### src/rtl/johnson_phase_sched_pkg.sv
// johnson_phase_sched_pkg
//   Shared types and helpers for the Johnson phase scheduler.
//   - state_t      : scheduler FSM states (IDLE, RUN, DONE)
//   - johnson_next : one Johnson step {~q[0], q[W-1:1]} for widths up to 32
package johnson_phase_sched_pkg;

  typedef enum logic [1:0] {
    IDLE = 2'd0,
    RUN  = 2'd1,
    DONE = 2'd2
  } state_t;

  // Operates on a 32-bit container so one function serves every WIDTH;
  // bits at and above 'width' in 'cur' are expected to be zero.
  function automatic logic [31:0] johnson_next(input logic [31:0] cur,
                                               input int unsigned width);
    logic [31:0] mask;
    logic [31:0] msb;
    mask = (width >= 32) ? '1 : ((32'd1 << width) - 32'd1);
    msb  = {31'd0, ~cur[0]} << (width - 1);
    return ((cur >> 1) | msb) & mask;
  endfunction

endpackage

### src/rtl/johnson_phase_sched_if.sv
// johnson_phase_sched_if
//   Request/grant/phase bundle between requesters (master) and the
//   scheduler (slave).
//   req[NREQ], len[NREQ*LEN_W]        : requester -> scheduler
//   grant, phase, phase_valid, busy,
//   done, done_id, aborted            : scheduler -> requester
//   Optional: JOHNSON_PHASE_SCHED_HOLD_EN adds 'hold' (requester -> scheduler).
interface johnson_phase_sched_if #(
  parameter int unsigned NREQ  = 4,
  parameter int unsigned WIDTH = 4,
  parameter int unsigned LEN_W = 8
);
  localparam int unsigned ID_W = $clog2(NREQ);

  logic [NREQ-1:0]       req;
  logic [NREQ*LEN_W-1:0] len;
  logic [NREQ-1:0]       grant;
  logic [WIDTH-1:0]      phase;
  logic                  phase_valid;
  logic                  busy;
  logic                  done;
  logic [ID_W-1:0]       done_id;
  logic                  aborted;
`ifdef JOHNSON_PHASE_SCHED_HOLD_EN
  logic                  hold;

  modport master (
    output req, len, hold,
    input  grant, phase, phase_valid, busy, done, done_id, aborted
  );

  modport slave (
    input  req, len, hold,
    output grant, phase, phase_valid, busy, done, done_id, aborted
  );
`else
  modport master (
    output req, len,
    input  grant, phase, phase_valid, busy, done, done_id, aborted
  );

  modport slave (
    input  req, len,
    output grant, phase, phase_valid, busy, done, done_id, aborted
  );
`endif

endinterface

### src/rtl/johnson_phase_sched_gen.sv
// johnson_phase_gen
//   WIDTH-bit Johnson counter. clear has priority and loads zero;
//   enable advances one step per clock.
//   clk, rst (async, active-high), clear, enable -> phase[WIDTH]
module johnson_phase_gen
  import johnson_phase_sched_pkg::*;
#(
  parameter int unsigned WIDTH = 4
) (
  input  logic             clk,
  input  logic             rst,
  input  logic             clear,
  input  logic             enable,
  output logic [WIDTH-1:0] phase
);

  logic [WIDTH-1:0] phase_q;
  logic [WIDTH-1:0] phase_d;

  always_comb begin
    phase_d = phase_q;
    if (clear) begin
      phase_d = '0;
    end else if (enable) begin
      phase_d = WIDTH'(johnson_next(32'(phase_q), WIDTH));
    end
  end

  always_ff @(posedge clk or posedge rst) begin
    if (rst) begin
      phase_q <= '0;
    end else begin
      phase_q <= phase_d;
    end
  end

  assign phase = phase_q;

endmodule

### src/rtl/johnson_phase_sched.sv
// johnson_phase_sched
//   Round-robin scheduler sharing one Johnson phase generator among NREQ
//   requesters. A winner gets a burst of len[winner] phases, one per cycle,
//   then done pulses for one cycle and arbitration resumes.
//   Ports: clk, rst (async, active-high), bus (johnson_phase_sched_if.slave)
//   Optional: define JOHNSON_PHASE_SCHED_HOLD_EN to enable bus.hold, which
//   freezes phase and remaining count during RUN (phase_valid drops).
module johnson_phase_sched
  import johnson_phase_sched_pkg::*;
#(
  parameter int unsigned NREQ  = 4,
  parameter int unsigned WIDTH = 4,
  parameter int unsigned LEN_W = 8
) (
  input  logic                  clk,
  input  logic                  rst,
  johnson_phase_sched_if.slave  bus
);

  localparam int unsigned ID_W = $clog2(NREQ);

  state_t            state_q, state_d;
  logic [NREQ-1:0]   grant_q, grant_d;
  logic [ID_W-1:0]   owner_q, owner_d;
  logic [ID_W-1:0]   last_owner_q, last_owner_d;
  logic [LEN_W-1:0]  rem_q, rem_d;
  logic              pv_q, pv_d;
  logic              done_q, done_d;
  logic [ID_W-1:0]   done_id_q, done_id_d;
  logic              aborted_q, aborted_d;

  logic              gen_clear;
  logic              gen_en;
  logic [WIDTH-1:0]  gen_phase;

  logic [ID_W-1:0]   winner;
  logic [ID_W-1:0]   cand;
  logic              found;
  logic [LEN_W-1:0]  len_arr [NREQ];
  logic [LEN_W-1:0]  win_len;
  logic              hold_in;

`ifdef JOHNSON_PHASE_SCHED_HOLD_EN
  assign hold_in = bus.hold;
`else
  assign hold_in = 1'b0;
`endif

  for (genvar g = 0; g < NREQ; g++) begin : g_len
    assign len_arr[g] = bus.len[g*LEN_W +: LEN_W];
  end

  // Search starts one past the previous owner so every requester gets a turn.
  always_comb begin
    winner = '0;
    cand   = '0;
    found  = 1'b0;
    for (int unsigned k = 1; k <= NREQ; k++) begin
      cand = ID_W'((32'(last_owner_q) + k) % NREQ);
      if (!found && bus.req[cand]) begin
        found  = 1'b1;
        winner = cand;
      end
    end
  end

  assign win_len = len_arr[winner];

  always_comb begin
    state_d      = state_q;
    grant_d      = grant_q;
    owner_d      = owner_q;
    last_owner_d = last_owner_q;
    rem_d        = rem_q;
    pv_d         = 1'b0;
    done_d       = 1'b0;
    done_id_d    = done_id_q;
    aborted_d    = 1'b0;
    gen_clear    = 1'b0;
    gen_en       = 1'b0;

    unique case (state_q)
      IDLE: begin
        if (found) begin
          owner_d   = winner;
          rem_d     = win_len;
          gen_clear = 1'b1;
          if (win_len == '0) begin
            // Empty burst: straight to DONE, never presents a phase.
            state_d   = DONE;
            grant_d   = '0;
            done_d    = 1'b1;
            done_id_d = winner;
          end else begin
            state_d = RUN;
            grant_d = NREQ'(1) << winner;
            pv_d    = 1'b1;
          end
        end
      end

      RUN: begin
        // Outputs are registered, so DONE-state values are loaded on entry.
        if (!bus.req[owner_q]) begin
          state_d   = DONE;
          grant_d   = '0;
          done_d    = 1'b1;
          done_id_d = owner_q;
          aborted_d = 1'b1;
        end else if (hold_in) begin
          pv_d = 1'b0;
        end else if (rem_q == LEN_W'(1)) begin
          state_d   = DONE;
          grant_d   = '0;
          done_d    = 1'b1;
          done_id_d = owner_q;
        end else begin
          gen_en = 1'b1;
          rem_d  = rem_q - LEN_W'(1);
          pv_d   = 1'b1;
        end
      end

      DONE: begin
        state_d      = IDLE;
        last_owner_d = owner_q;
      end

      default: begin
        state_d = IDLE;
        grant_d = '0;
      end
    endcase
  end

  always_ff @(posedge clk or posedge rst) begin
    if (rst) begin
      state_q      <= IDLE;
      grant_q      <= '0;
      owner_q      <= '0;
      last_owner_q <= ID_W'(NREQ - 1);
      rem_q        <= '0;
      pv_q         <= 1'b0;
      done_q       <= 1'b0;
      done_id_q    <= '0;
      aborted_q    <= 1'b0;
    end else begin
      state_q      <= state_d;
      grant_q      <= grant_d;
      owner_q      <= owner_d;
      last_owner_q <= last_owner_d;
      rem_q        <= rem_d;
      pv_q         <= pv_d;
      done_q       <= done_d;
      done_id_q    <= done_id_d;
      aborted_q    <= aborted_d;
    end
  end

  johnson_phase_gen #(
    .WIDTH (WIDTH)
  ) u_gen (
    .clk    (clk),
    .rst    (rst),
    .clear  (gen_clear),
    .enable (gen_en),
    .phase  (gen_phase)
  );

  assign bus.grant       = grant_q;
  assign bus.phase       = gen_phase;
  assign bus.phase_valid = pv_q;
  assign bus.busy        = (state_q != IDLE);
  assign bus.done        = done_q;
  assign bus.done_id     = done_id_q;
  assign bus.aborted     = aborted_q;

endmodule

### src/flat_wrapper.sv
// flat-port wrapper written by rule: the top's interface ports become plain ports
module johnson_phase_sched_flat import johnson_phase_sched_pkg::*;
#(
  parameter int unsigned NREQ  = 4,
  parameter int unsigned WIDTH = 4,
  parameter int unsigned LEN_W = 8
)
  (clk, rst, bus_req, bus_len, bus_grant, bus_phase, bus_phase_valid, bus_busy, bus_done, bus_done_id, bus_aborted);
  johnson_phase_sched_if #(.NREQ(NREQ), .WIDTH(WIDTH), .LEN_W(LEN_W)) bus_i ();
  input  logic clk;
  input  logic rst;
  input wire logic [$bits(bus_i.req)-1:0] bus_req;
  input wire logic [$bits(bus_i.len)-1:0] bus_len;
  output wire logic [$bits(bus_i.grant)-1:0] bus_grant;
  output wire logic [$bits(bus_i.phase)-1:0] bus_phase;
  output wire logic [$bits(bus_i.phase_valid)-1:0] bus_phase_valid;
  output wire logic [$bits(bus_i.busy)-1:0] bus_busy;
  output wire logic [$bits(bus_i.done)-1:0] bus_done;
  output wire logic [$bits(bus_i.done_id)-1:0] bus_done_id;
  output wire logic [$bits(bus_i.aborted)-1:0] bus_aborted;
  assign bus_i.req = bus_req;
  assign bus_i.len = bus_len;
  assign bus_grant = bus_i.grant;
  assign bus_phase = bus_i.phase;
  assign bus_phase_valid = bus_i.phase_valid;
  assign bus_busy = bus_i.busy;
  assign bus_done = bus_i.done;
  assign bus_done_id = bus_i.done_id;
  assign bus_aborted = bus_i.aborted;
  johnson_phase_sched #(.NREQ(NREQ), .WIDTH(WIDTH), .LEN_W(LEN_W)) u_core (.clk(clk), .rst(rst), .bus(bus_i));
endmodule
### config.mk
export PLATFORM = ihp-sg13g2
export DESIGN_NAME = johnson_phase_sched_flat
export DESIGN_NICKNAME = d
export VERILOG_FILES = /design/src/rtl/johnson_phase_sched_pkg.sv /design/src/rtl/johnson_phase_sched_if.sv /design/src/rtl/johnson_phase_sched_gen.sv /design/src/rtl/johnson_phase_sched.sv /design/src/flat_wrapper.sv
export SDC_FILE = /design/constraint.sdc
export NUM_CORES = 1
export LEC_CHECK = 0
export ABC_AREA = 1
export ABC_CLOCK_PERIOD_IN_PS = 1900
export BUFFER_PORTS_ARGS = -buffer_cell sg13g2_buf_2
export CORE_MARGIN = 24
export CORE_UTILIZATION = 50
export CTS_CLUSTER_SIZE = 7
export DETAILED_ROUTE_END_ITERATION = 8
export GPL_TIMING_DRIVEN = 0
export PLACE_DENSITY = 0.78
export SKIP_LAST_GASP = 1
export SLEW_MARGIN = 20
export SYNTH_ARGS = -nofsm -noshare
export SYNTH_HDL_FRONTEND = slang
export SYNTH_SLANG_ARGS = --single-unit
### constraint.sdc
create_clock -name clk -period 1.9 [get_ports clk]
set_input_delay 0.57 -clock clk [delete_from_list [all_inputs] [get_ports clk]]
set_output_delay 0.57 -clock clk [all_outputs]
set_load 0.01 [all_outputs]
* Yosys cells after proc, flatten, opt, wreduce, memory -nomap -nowiden
Index checks and enable logic that the tools add are counted.
** Word-level totals
- Bits in registers :: 27
- Bits in latches :: 0
- RAM bits :: 0
- Bits in read-only memories :: 0
- Bits of input ports :: 38
- Output and inout port bits :: 14
- Memories kept :: 0
** Operators by class
- $add $sub $neg :: 5
- Multipliers :: 0
- Div/mod/pow operators :: 0
- $lt $le $gt $ge :: 6
- Equal/unequal tests :: 8
- Shift operators :: 1
- Multiplexer cells :: 57
- Bitwise logic cells :: 4
- Reductions and logical operators :: 16
** Operators with widths (count)
- 8-bit two-way mux :: 5
- 2-bit two-way mux :: 12
- 4-bit two-way mux :: 6
- 1-bit two-way mux :: 22
- 8-bit binary-select mux with 2-bit select :: 1
- 8-bit case mux with 2 select lines :: 1
- 2-bit by 3-bit < comparator with 1-bit output (second input constant) :: 5
- 4-bit case mux with 3 select lines :: 1
- 1-bit binary-select mux with 2-bit select :: 5
- 8-bit by 1-bit == test with 1-bit output (second input constant) :: 1
- 8-bit zero test :: 1
- 2-bit case mux with 2 select lines :: 2
- 4-bit AND reduction :: 2
- 8-bit by 1-bit subtractor with 8-bit output (second input constant) :: 1
- 2-bit by 1-bit != test with 1-bit output (second input constant) :: 3
- 2-bit nonzero test :: 3
- 2-bit by 1-bit adder with 2-bit output (second input constant) :: 2
- 2-bit adder (second input constant) :: 2
- 3-bit by 4-bit bitwise OR with 4-bit output :: 1
- 1-bit case mux with 2 select lines :: 2
- 2-bit AND reduction :: 2
- 1-bit by 2-bit << shifter with 4-bit output (first input constant) :: 1
- 3-bit greater-or-equal comparator (second input constant) :: 1
- 1-bit logical AND :: 3
- other kinds (9) :: 12

* Depth between registers and ports, before layout
Gate-level depths: netlist of run 1.
- Depth after elaboration :: 21
- Depth in mapped cells :: 23
- Mapped depth without buffers :: 21

* Hierarchy
Synthesis of run 1 repeated with hierarchy kept, for this count alone.
** Second synthesis, totals
- Cells, all modules :: 296
- Area total of the unflattened synthesis :: 3599.5 um2
** Modules (own cells, without submodules)
- johnson_phase_sched :: instances 1, cells each 276, area each 3280.2 um2
- johnson_phase_gen :: instances 1, cells each 20, area each 319.3 um2

* Worst setup path after synthesis of run 1
No wires, ideal clock.
- Kind :: input port to flip-flop
- From :: input bus_req[0]
- To :: register u_core.done_id_q[0] (netlist: u_core.bus.done_id[0])
- Setup time :: 119 ps
- Arrival :: 1726 ps
- Required time :: 1781 ps
- Setup slack :: 54 ps
- Cell stages on the path :: 20
- Buffers on the path :: 2
- Cell sequence :: nand2_1 > nand2_2 > nor2_2 > nand2_1 > nand2_1 > nand2_2 > nand2_2 > nand2_2 > buf_8 > buf_16 > nand3_1 > nand2_2 > nor2_2 > nand2_2 > nor2_2 > nand2_2 > nand2_2 > nand2_2 > nand2_1 > nand2_1
** Between the ends
- Longest elaborated chain between the ends :: 19
** RTL lines
- from (decl) :: line flat_wrapper.sv:12 : input wire logic [$bits(bus_i.req)-1:0] bus_req;
- 1-bit binary-select mux with 2-bit select :: line johnson_phase_sched.sv:60 : if (!found && bus.req[cand]) begin
- 1-bit two-way mux (not written as such) :: line johnson_phase_sched.sv:60
- 1-bit two-way mux :: line johnson_phase_sched.sv:60
- 1-bit zero test :: line johnson_phase_sched.sv:60
- 1-bit logical AND :: line johnson_phase_sched.sv:60
- 1-bit two-way mux :: line johnson_phase_sched.sv:60
- 1-bit zero test :: line johnson_phase_sched.sv:60
- 1-bit logical AND :: line johnson_phase_sched.sv:60
- [2 not listed]
- 1-bit logical AND :: line johnson_phase_sched.sv:60
- 2-bit two-way mux :: line johnson_phase_sched.sv:60
- 2-bit NOT with 3-bit output (not written as such) :: line johnson_phase_sched.sv:67 : assign win_len = len_arr[winner];
- 8-bit binary-select mux with 2-bit select :: line johnson_phase_sched.sv:67
- 8-bit two-way mux (not written as such) (2 in a row) :: line johnson_phase_sched.sv:67
- 8-bit zero test :: line johnson_phase_sched.sv:88 : if (win_len == '0) begin
- 2-bit by 1-bit != test with 1-bit output (no source line)
- 4-bit AND reduction (no source line)
- to (signal assigned) :: line johnson_phase_sched.sv:155 : done_id_q <= done_id_d;
- to (decl) :: line johnson_phase_sched.sv:29 : logic [ID_W-1:0] done_id_q, done_id_d;
Parallel ways exist; a longest one is shown, timed or not. The select of a mux whose other input is x is not followed.
A chain may end at the register's enable or synchronous reset.

* Final worst setup path of run 1
- From :: input bus_req[1]
- To :: register u_core.done_id_q[0] (netlist: u_core.bus.done_id[0])
Same word-level chain as after synthesis.

==> results of run 1 <==
what timing repair did:
action,4_1_cts,5_1_grt
setup buffers,19,14
resized for setup,33,32
setup endpoints to repair,16,22
pin swaps,15,23
path summary, 6_finish.rpt:
| kind | slack, ns | cells after the start | end | startpoint |
|---|---|---|---|---|
| setup reg to reg | -0.06 | 23 | u_core.bus.done_id[0] | u_core.last_owner_q[0] |
| hold reg to reg | 0.29 | 2 | u_core.bus.grant[0] | u_core.bus.grant[0] |
| min in group asynchronous | 0.76 | 3 | u_core.state_q[1] | rst |
| setup / recovery | -0.12 | 22 | u_core.bus.done_id[0] | bus_req[1] |
| max in group asynchronous | 0.77 | 4 | u_core.u_gen.phase[1] | rst |
| hold / removal | 0.29 | 2 | u_core.bus.grant[0] | u_core.bus.grant[0] |
registers in the layout (all words and copies together), names as in the netlist:
| signal | flops |
|---|---|
| u_core.rem_q | 8 |
| u_core.bus.phase_valid | 1 |
| u_core.state_q | 2 |
| u_core.bus.aborted | 1 |
| u_core.bus.done_id | 2 |
| u_core.last_owner_q | 2 |
| u_core.bus.grant | 4 |
| u_core.u_gen.phase | 4 |
| u_core.bus.done | 1 |
| u_core.owner_q | 2 |
worst max-delay path, stage by stage:
cell and delay (ns):
buf_2 0.07, nor2_2 0.08, nor2_1 0.06, nand2_1 0.06
nand2_2 0.08, nor2_2 0.10, nor2_2 0.07, inv_2 0.04
nand2_2 0.08, buf_8 0.10, buf_16 0.07, buf_16 0.07
nand3_1 0.06, nand2_2 0.07, nor2_2 0.07, nand2_2 0.06
nor2_2 0.06, nand2_2 0.07, nand2_2 0.08, nand2_2 0.09
nand2_1 0.05, nand2_1 0.04
stage by stage:
stage / utilization / cell area [um^2]
4_1_cts: 0.677 / 4490
3_3_place_gp: 0.602 / 3990
2_1_floorplan: - / 3530
6_report: 0.715 / 4740
5_1_grt: 0.715 / 4740
3_5_place_dp: 0.616 / 4080
final cells by class:
| type | count | area [um^2] |
|---|---|---|
| buffer | 7 | 158 |
| inverter | 31 | 174 |
| timing repair buffer | 97 | 1000 |
| sequential | 27 | 1320 |
| clock inverter | 1 | 5.44 |
| fill | 328 | 1890 |
| clock buffer | 5 | 72.6 |
| multi-input combinational | 211 | 2000 |
cells by family after synthesis:
family	after synthesis	share of synthesized area
AND/OR/NAND/NOR	158	0.382
flip-flops	27	0.375
buffers and inverters	38	0.0932
AO/OA/AOI/OAI	47	0.125
XOR/XNOR	6	0.0247
routing by layer:
metal | track usage | part of all wire | routed length (um) | up-vias
Metal4 | 0 | 0.050 | 440 | 0
Metal2 | 0.154 | 0.47 | 4150 | 983
Metal5 | 0 | 0 | 0 | -
Metal3 | 0.116 | 0.48 | 4290 | 83
Metal1 | - | - | - | 1125
cells in the final DEF (no fill, tap or decap), types with 15 or more instances in the layout:
cell type	instances
inv_1	29
buf_2	53
nand2_2	45
nand2_1	41
buf_1	34
a21oi_1	15
nor2_2	21
nand3_1	25
dfrbpq_1	26
o21ai_1	25
==> results.md, run 1 <==
- Status: complete, but fails checks
- Failing checks: negative setup slack
- Hpwl dp: 6490 um
- Die area: 0.0174 mm^2
- Drt total wl: 8880 um
- Max Cap Violations: 0
- Rel. slew slack: 0.910
- Setup ws final: -0.117 ns
- Synth unique cells: 24
- Drt first-iter violations: 175
- Std cell rows: 21
- First-pass GRT wire length: 13300 um
- Clk root buf: buf_4
- Area Overhead vs Synth: 34.5%
- Placed cell count: 340
- IO Port Bufs: 51
- Hold Vio Cnt, Final: 0
- Layout Skew: 0.00536 ns
- Yosys warns: 1
- RePlAce Congestion: 0.561
- Largest net degree at the start of global routing: 9
- Cell Area, Synth: 0.00353 mm^2
- Worst slew pin tran: 0.225 ns
- Initial core utilization: 0.532
- Grt ovf: 0
- Pins Over Slew Limit: 0
- I/O Pins: 52
- Vias per inst: 5.78
- Crit. End Element: register
- Flops & latches, synth: 27
- CTS Sinks: 27
- Worst Path Required: 1.98 ns
- Pre-CTS setup slack: -0.436 ns
- Nets: 418
- Max-fanout violation count: 0
- Register area share after synthesis: 0.375
- Highest clock rate: 496 MHz
- Synth area leaders: dfrbpq_1 38%, nand2_1 13%, nand2_2 6.8%
- Maximum fanout along the worst path: 8
- Period utilisation layout: 1.06
- Clk buf depth: 2
- Arr. time, crit path: 2.10 ns
- Post-Syn Instances: 276
- GRT Util Overall: 0.0664
- Initial antenna violation count: 0
- Hold Path Class: register to register
- Core ar.: 0.00663 mm^2
- Most frequent cell after synthesis: nand2_1
- Vias in the first global route: 2175
- Top_reg_cell synth: dfrbpq_1
- Die Ht: 132 um
- First-pass detailed-route iteration total: 4
- Min Hold Slack: 0.291 ns
- Synthesized area per cell: 12.8 um^2
- Top cells by count, synth: 64 x nand2_1, 30 x inv_1, 27 x dfrbpq_1
- Share of layout cells above drive strength 1: 0.388
- Area leader, netlist: dfrbpq_1
- Syn nets: 314
- Setup TNS: -0.781 ns
- Tmin final: 2.02 ns
- Crit path kind: input port to register
- Final Setup Violations: 10
- Tapcells: 0
- Fin cells: 379
- Vias: 2191
- Ant. Diodes: 0
- Clk slew on worst S/H paths: 0.05 ns
- # H-tree levels: 2
- Hold Buf Count CTS: 0
- Horiz. Die Dim: 132 um
- Num CTS Buffers: 5
- Top cell type's share of synthesized area: 0.375
- Routed length per placed instance: 23.4 um
- Antenna viol nets, final: 0
- RSZ-0062 raised after global routing: true
- DRC: 0
- Crit path launch type: input port
- Worst-Skew Late Latency: 0.19 ns
- CTS tree: done
Power of run 1 is left out: the tool's default activity adds up to more than one toggle a clock period on the data nets, which glitch-free logic cannot reach.
==> run 2: changes to the inputs <==
Settings changed: MAX_ROUTING_LAYER set to Metal4, SKIP_LAST_GASP 1 to not set.
==> run 2 against run 1 <==
Effect of this change:
- the run still ends with negative setup slack unresolved
- count of clock-buffer cells in the layout is the same
- clock skew is essentially flat
- sequential share of layout area grew 0.054 points
- die area is the same
- design area shrank 0.19%
- worst setup slack gained 0.045 ns
- global-route usage grew 2.6 points
- maximum frequency grew 2.3%
- final cell count shrank 0.26%
- critical endpoint unchanged
==> results.md, run 2 (same netlist as run 1, synthesis figures left out) <==
- Top cell by count, worst path: nand2_2
- Hpwl dp: 6490 um
- Routed length per placed instance: 23.4 um
- DRT Metal2 WL: 4170 um
- Commonest non-fill, non-tap cell in the layout: buf_2
- Num CTS Buffers: 5
- Tmin final: 1.97 ns
- Status: complete, but fails checks
- CTS Sinks: 27
- Ant. Diodes: 0
- Vias: 2177
- Hold Crit Start: u_core.bus.done_id[1]
- Std cell rows: 21
- Clk buf depth: 2
- Tapcells: 0
- Clk slew on worst S/H paths: 0.05 ns
- Most flop-heavy register: u_core.rem_q
- Reg2Reg Setup Slack: -0.02 ns
- Worst path max stage delay: 0.11 ns
- Vias in the first global route: 2181
- Setup ws final: -0.0727 ns
- IO Port Bufs: 51
- Post-route cell area: 0.00473 mm^2
- Horiz. Die Dim: 132 um
- Maximum fanout along the worst path: 8
- Initial core utilization: 0.532
- Critical path, cell by cell: buf_2 -> nor2_2 -> nor2_1 -> nand2_1 -> nand2_2 -> nor2_2 -> nor2_2 -> inv_2 -> nand2_2 -> buf_8 -> buf_2 -> nand3_1 -> nand2_2 -> nor2_2 -> nand2_2 -> nor2_2 -> nand2_2 -> nand2_2 -> nand2_2 -> nand2_1 -> nand2_1
- Failing checks: negative setup slack
- Crit. End Element: register
- Min Hold Slack: 0.290 ns
- # H-tree levels: 2
- Highest clock rate: 507 MHz
- I/O Pins: 52
- Area Overhead vs Synth: 34.3%
- Period utilisation layout: 1.04
- Die area: 0.0174 mm^2
- Vias per inst: 5.76
- Largest net degree at the start of global routing: 9
- Final Setup Violations: 9
- Crit path launch type: input port
- Core ar.: 0.00663 mm^2
- Worst Path Required: 1.99 ns
- Pins Over Slew Limit: 0
- Worst-Skew Late Latency: 0.20 ns
- Hold Path Class: register to register
- R2R cell count: 23
- Share of layout cells above drive strength 1: 0.392
- Worst slew pin tran: 0.230 ns
- Hold Buf Count CTS: 0
- First-pass GRT wire length: 13300 um
- Hold Vio Cnt, Final: 0
- CTS tree: done
- DRC: 0
- Layout Skew: 0.00565 ns
- Grt ovf: 0
- Max-fanout violation count: 0
- Max Cap Violations: 0
- Stages on worst setup path: 21
- Initial antenna violation count: 0
- Max reg flops: 8
- Commonest non-fill, non-tap cells in the layout: 54 x buf_2, 46 x nand2_2, 40 x nand2_1, 33 x buf_1, 29 x inv_1
- Antenna viol nets, final: 0
- Metal4 wire length: 392 um
- Arr. time, crit path: 2.06 ns
- Die Ht: 132 um
- Clk root buf: buf_4
- WL Metal3: 4280 um
- RePlAce Congestion: 0.699
- Rel. slew slack: 0.908
- Hold Path Stages: 2
- First-pass detailed-route iteration total: 4
- GRT Util Overall: 0.0925
- Worst path bufs/invs: 4
- Drt first-iter violations: 165
- Min-Delay Endpoint: u_core.bus.done_id[1]
- Worst reg2reg path endpoint: u_core.bus.done_id[0]
- Cell family with most CP delay: simple AND/OR/NAND/NOR gates
- Drt total wl: 8840 um
- Crit path kind: input port to register
- CP max-delay cell: buf_2
- Placed cell areas: 0.00408 mm^2
- R2R Path Start: u_core.last_owner_q[0]
- RSZ-0062 raised after global routing: true
- Nets: 417
[run 2: cell count changes in the layout (fill, tap and decap cells not counted)]
cell and delta:
nand2_2 +1, buf_4 -1, buf_2 +1, buf_1 -1
nand2_1 -1
[run 2: per-layer routing]
layer   track usage  part of all wire  vias to the layer above
Metal5            -                 0                        -
Metal4            0             0.044                        0
Metal3        0.114              0.48                       57
Metal2        0.157              0.47                     1000
Metal1            -                 -                     1120
[run 2: how the worst max path moves through the flow]
stage / to / start
3_5_place_dp: u_core.bus.done_id[1] / bus_req[3]
5_1_grt: u_core.bus.done_id[0] / bus_req[1]
3_3_place_gp: u_core.bus.done_id[0] / bus_req[0]
4_1_cts: u_core.u_gen.phase[1] / bus_req[2]
2_1_floorplan: u_core.bus.done_id[0] / bus_req[0]
6_report: u_core.bus.done_id[0] / bus_req[1]
[run 2: through the flow]
stage	util	cells	TNS [ns]	worst slack (ns)
3_5_place_dp	0.616	340	-5.02	-0.436
6_report	0.714	378	-0.358	-0.0727
2_1_floorplan	-	276	0	0.0544
5_1_grt	0.714	378	-1.68	-0.201
4_1_cts	0.677	365	0	0.000967
3_3_place_gp	0.602	327	-1.77	-0.219
[run 2: layout make-up]
type / count / area (um^2)
Buffer: 7 / 158
Inverter: 31 / 174
Clock inverter: 1 / 5.44
Sequential cell: 27 / 1320
Multi-Input combinational cell: 211 / 2010
Timing Repair Buffer: 96 / 991
Fill cell: 330 / 1900
Clock buffer: 5 / 72.6
[run 2: what timing repair did]
item,CTS,global route
setup buffers,19,13
setup endpoints to repair,16,22
gates resized for setup,33,33
pin swaps,15,23
[run 2: worst register-to-register path, delay by kind of cell (launching register included)]
family	cells	stage delay, ns
buffers and inverters	6	0.50
DFF	1	0.21
and+or+nand+nor	17	1.13
Power of run 2 is left out for the same reason.
==> run 3: changes to the inputs <==
Settings changed: BUFFER_PORTS_ARGS -buffer_cell sg13g2_buf_2 to -buffer_cell sg13g2_buf_4, CAP_MARGIN set to 20.
==> run 3 against run 2 <==
Effect of this change:
- the run still ends with negative setup slack unresolved
- non-clock buffer count grew 4
- critical endpoint is now u_core.bus.done_id[1]
- critical path type unchanged
- design area grew 6.8%
- largest cell class unchanged
- routed wire length grew 2.9%
- maximum frequency shrank 5.7%
- worst hold slack gained 0.0043 ns
==> results.md, run 3 (same netlist as run 1, synthesis figures left out) <==
- Worst Path Required: 1.98 ns
- Nets: 421
- Std cell rows: 21
- Commonest non-fill, non-tap cells in the layout: 54 x buf_4, 49 x nand2_1, 40 x buf_1, 37 x nand2_2, 29 x inv_1
- Pins Over Slew Limit: 0
- Util after Layout: 0.762
- Hpwl dp: 6700 um
- Max-fanout violation count: 0
- Worst-Skew Late Latency: 0.20 ns
- Crit path launch type: input port
- Hold Path Class: register to register
- Vias: 2173
- Die area: 0.0174 mm^2
- Die Ht: 132 um
- Clk slew on worst S/H paths: 0.04 ns
- Period utilisation layout: 1.10
- Num CTS Buffers: 5
- Vias in the first global route: 2175
- Hold Vio Cnt, Final: 0
- # H-tree levels: 2
- Ant. Diodes: 0
- Grt ovf: 0
- Rel. slew slack: 0.903
- Largest net degree at the start of global routing: 9
- Initial core utilization: 0.532
- First-pass detailed-route iteration total: 4
- Setup ws final: -0.191 ns
- Clk buf depth: 2
- Max reg flops: 8
- Highest clock rate: 478 MHz
- IO Port Bufs: 51
- RePlAce Congestion: 0.707
- CTS Sinks: 27
- CTS tree: done
- Crit. End Element: register
- Max Cap Violations: 0
- Most flop-heavy register: u_core.rem_q
- RSZ-0062 raised after global routing: true
- Maximum fanout along the worst path: 8
- Arr. time, crit path: 2.17 ns
- Antenna viol nets, final: 0
- First-pass GRT wire length: 13900 um
- Drt first-iter violations: 153
- Layout Skew: 0.00703 ns
- DRC: 0
- Drt total wl: 9100 um
- Tapcells: 0
- Share of layout cells above drive strength 1: 0.351
- Routed length per placed instance: 23.8 um
- Status: complete, but fails checks
- Core ar.: 0.00663 mm^2
- Failing checks: negative setup slack
- Clk root buf: buf_4
- Horiz. Die Dim: 132 um
- Worst slew pin tran: 0.243 ns
- Vias per inst: 5.69
- Crit path kind: input port to register
- Final Setup Violations: 11
- Initial antenna violation count: 0
- Area Overhead vs Synth: 43.4%
- GRT Util Overall: 0.0974
- I/O Pins: 52
- Commonest non-fill, non-tap cell in the layout: buf_4
- Tmin final: 2.09 ns
[run 3: cell count changes in the layout (fill, tap and decap cells not counted), sizes merged]
cell,delta
buf,+4
[run 3: per-stage QoR]
stage               setup TNS [ns]  hold WS [ns]  cells  instance area [um^2]  worst slack, ns
CTS                         -0.341         0.301    373                  4900          -0.0684
floorplan                        0         0.288    276                  3530           0.0544
global route                 -2.64         0.318    382                  5050           -0.282
finish                       -1.63         0.295    382                  5050           -0.191
detailed placement           -8.37         0.288    340                  4360           -0.664
global placement             -1.81         0.280    327                  4270           -0.240
[run 3: worst paths after layout]
kind | startpoint | endpoint | slack (ns) | depth (start not counted)
max reg2reg | u_core.last_owner_q[0] | u_core.bus.done_id[1] | -0.14 | 25
max in group asynchronous | rst | u_core.bus.done_id[0] | 0.75 | 4
min reg2reg | u_core.bus.done_id[0] | u_core.bus.done_id[0] | 0.29 | 2
min in group asynchronous | rst | u_core.state_q[1] | 0.75 | 3
min | u_core.bus.done_id[0] | u_core.bus.done_id[0] | 0.29 | 2
max | bus_req[0] | u_core.bus.done_id[1] | -0.19 | 24
[run 3: worst max-delay path, cell delays in order]
cell,delay (ns)
buf_16,0.06
buf_1,0.07
nor2_2,0.06
nor2_1,0.05
nand2_1,0.05
nand2_2,0.08
nor2_2,0.08
nor2_2,0.04
inv_1,0.04
nand2_2,0.09
buf_8,0.10
buf_16,0.07
buf_16,0.07
buf_16,0.07
nand3_1,0.05
nand2_2,0.07
nor2_2,0.09
nand2_2,0.06
nor2_2,0.06
nand2_2,0.08
nand2_2,0.07
nand2_2,0.10
nand2_2,0.05
nand2_2,0.04
[run 3: what timing repair did]
item | CTS | global route
pin swaps | 18 | 6
setup buffers | 27 | 11
endpoints found under the setup margin | 17 | 21
gates resized for setup | 47 | 10
hold buffers | 0 | 0
[run 3: routing by layer]
| metal | wire length (um) | track usage |
|---|---|---|
| Metal4 | 285 | 0.00132 |
| Metal2 | 4540 | 0.167 |
| Metal3 | 4270 | 0.118 |
| Metal5 | 0 | - |
[run 3: layout make-up]
type / count / area (um^2)
multi-input cells: 211 / 1970
fillers: 310 / 1570
repair buffers: 100 / 1350
flip-flops and latches: 27 / 1320
inverters: 31 / 174
plain buffers: 7 / 167
clock buffers: 5 / 72.6
clock inverters: 1 / 5.44
Power of run 3 is left out for the same reason.
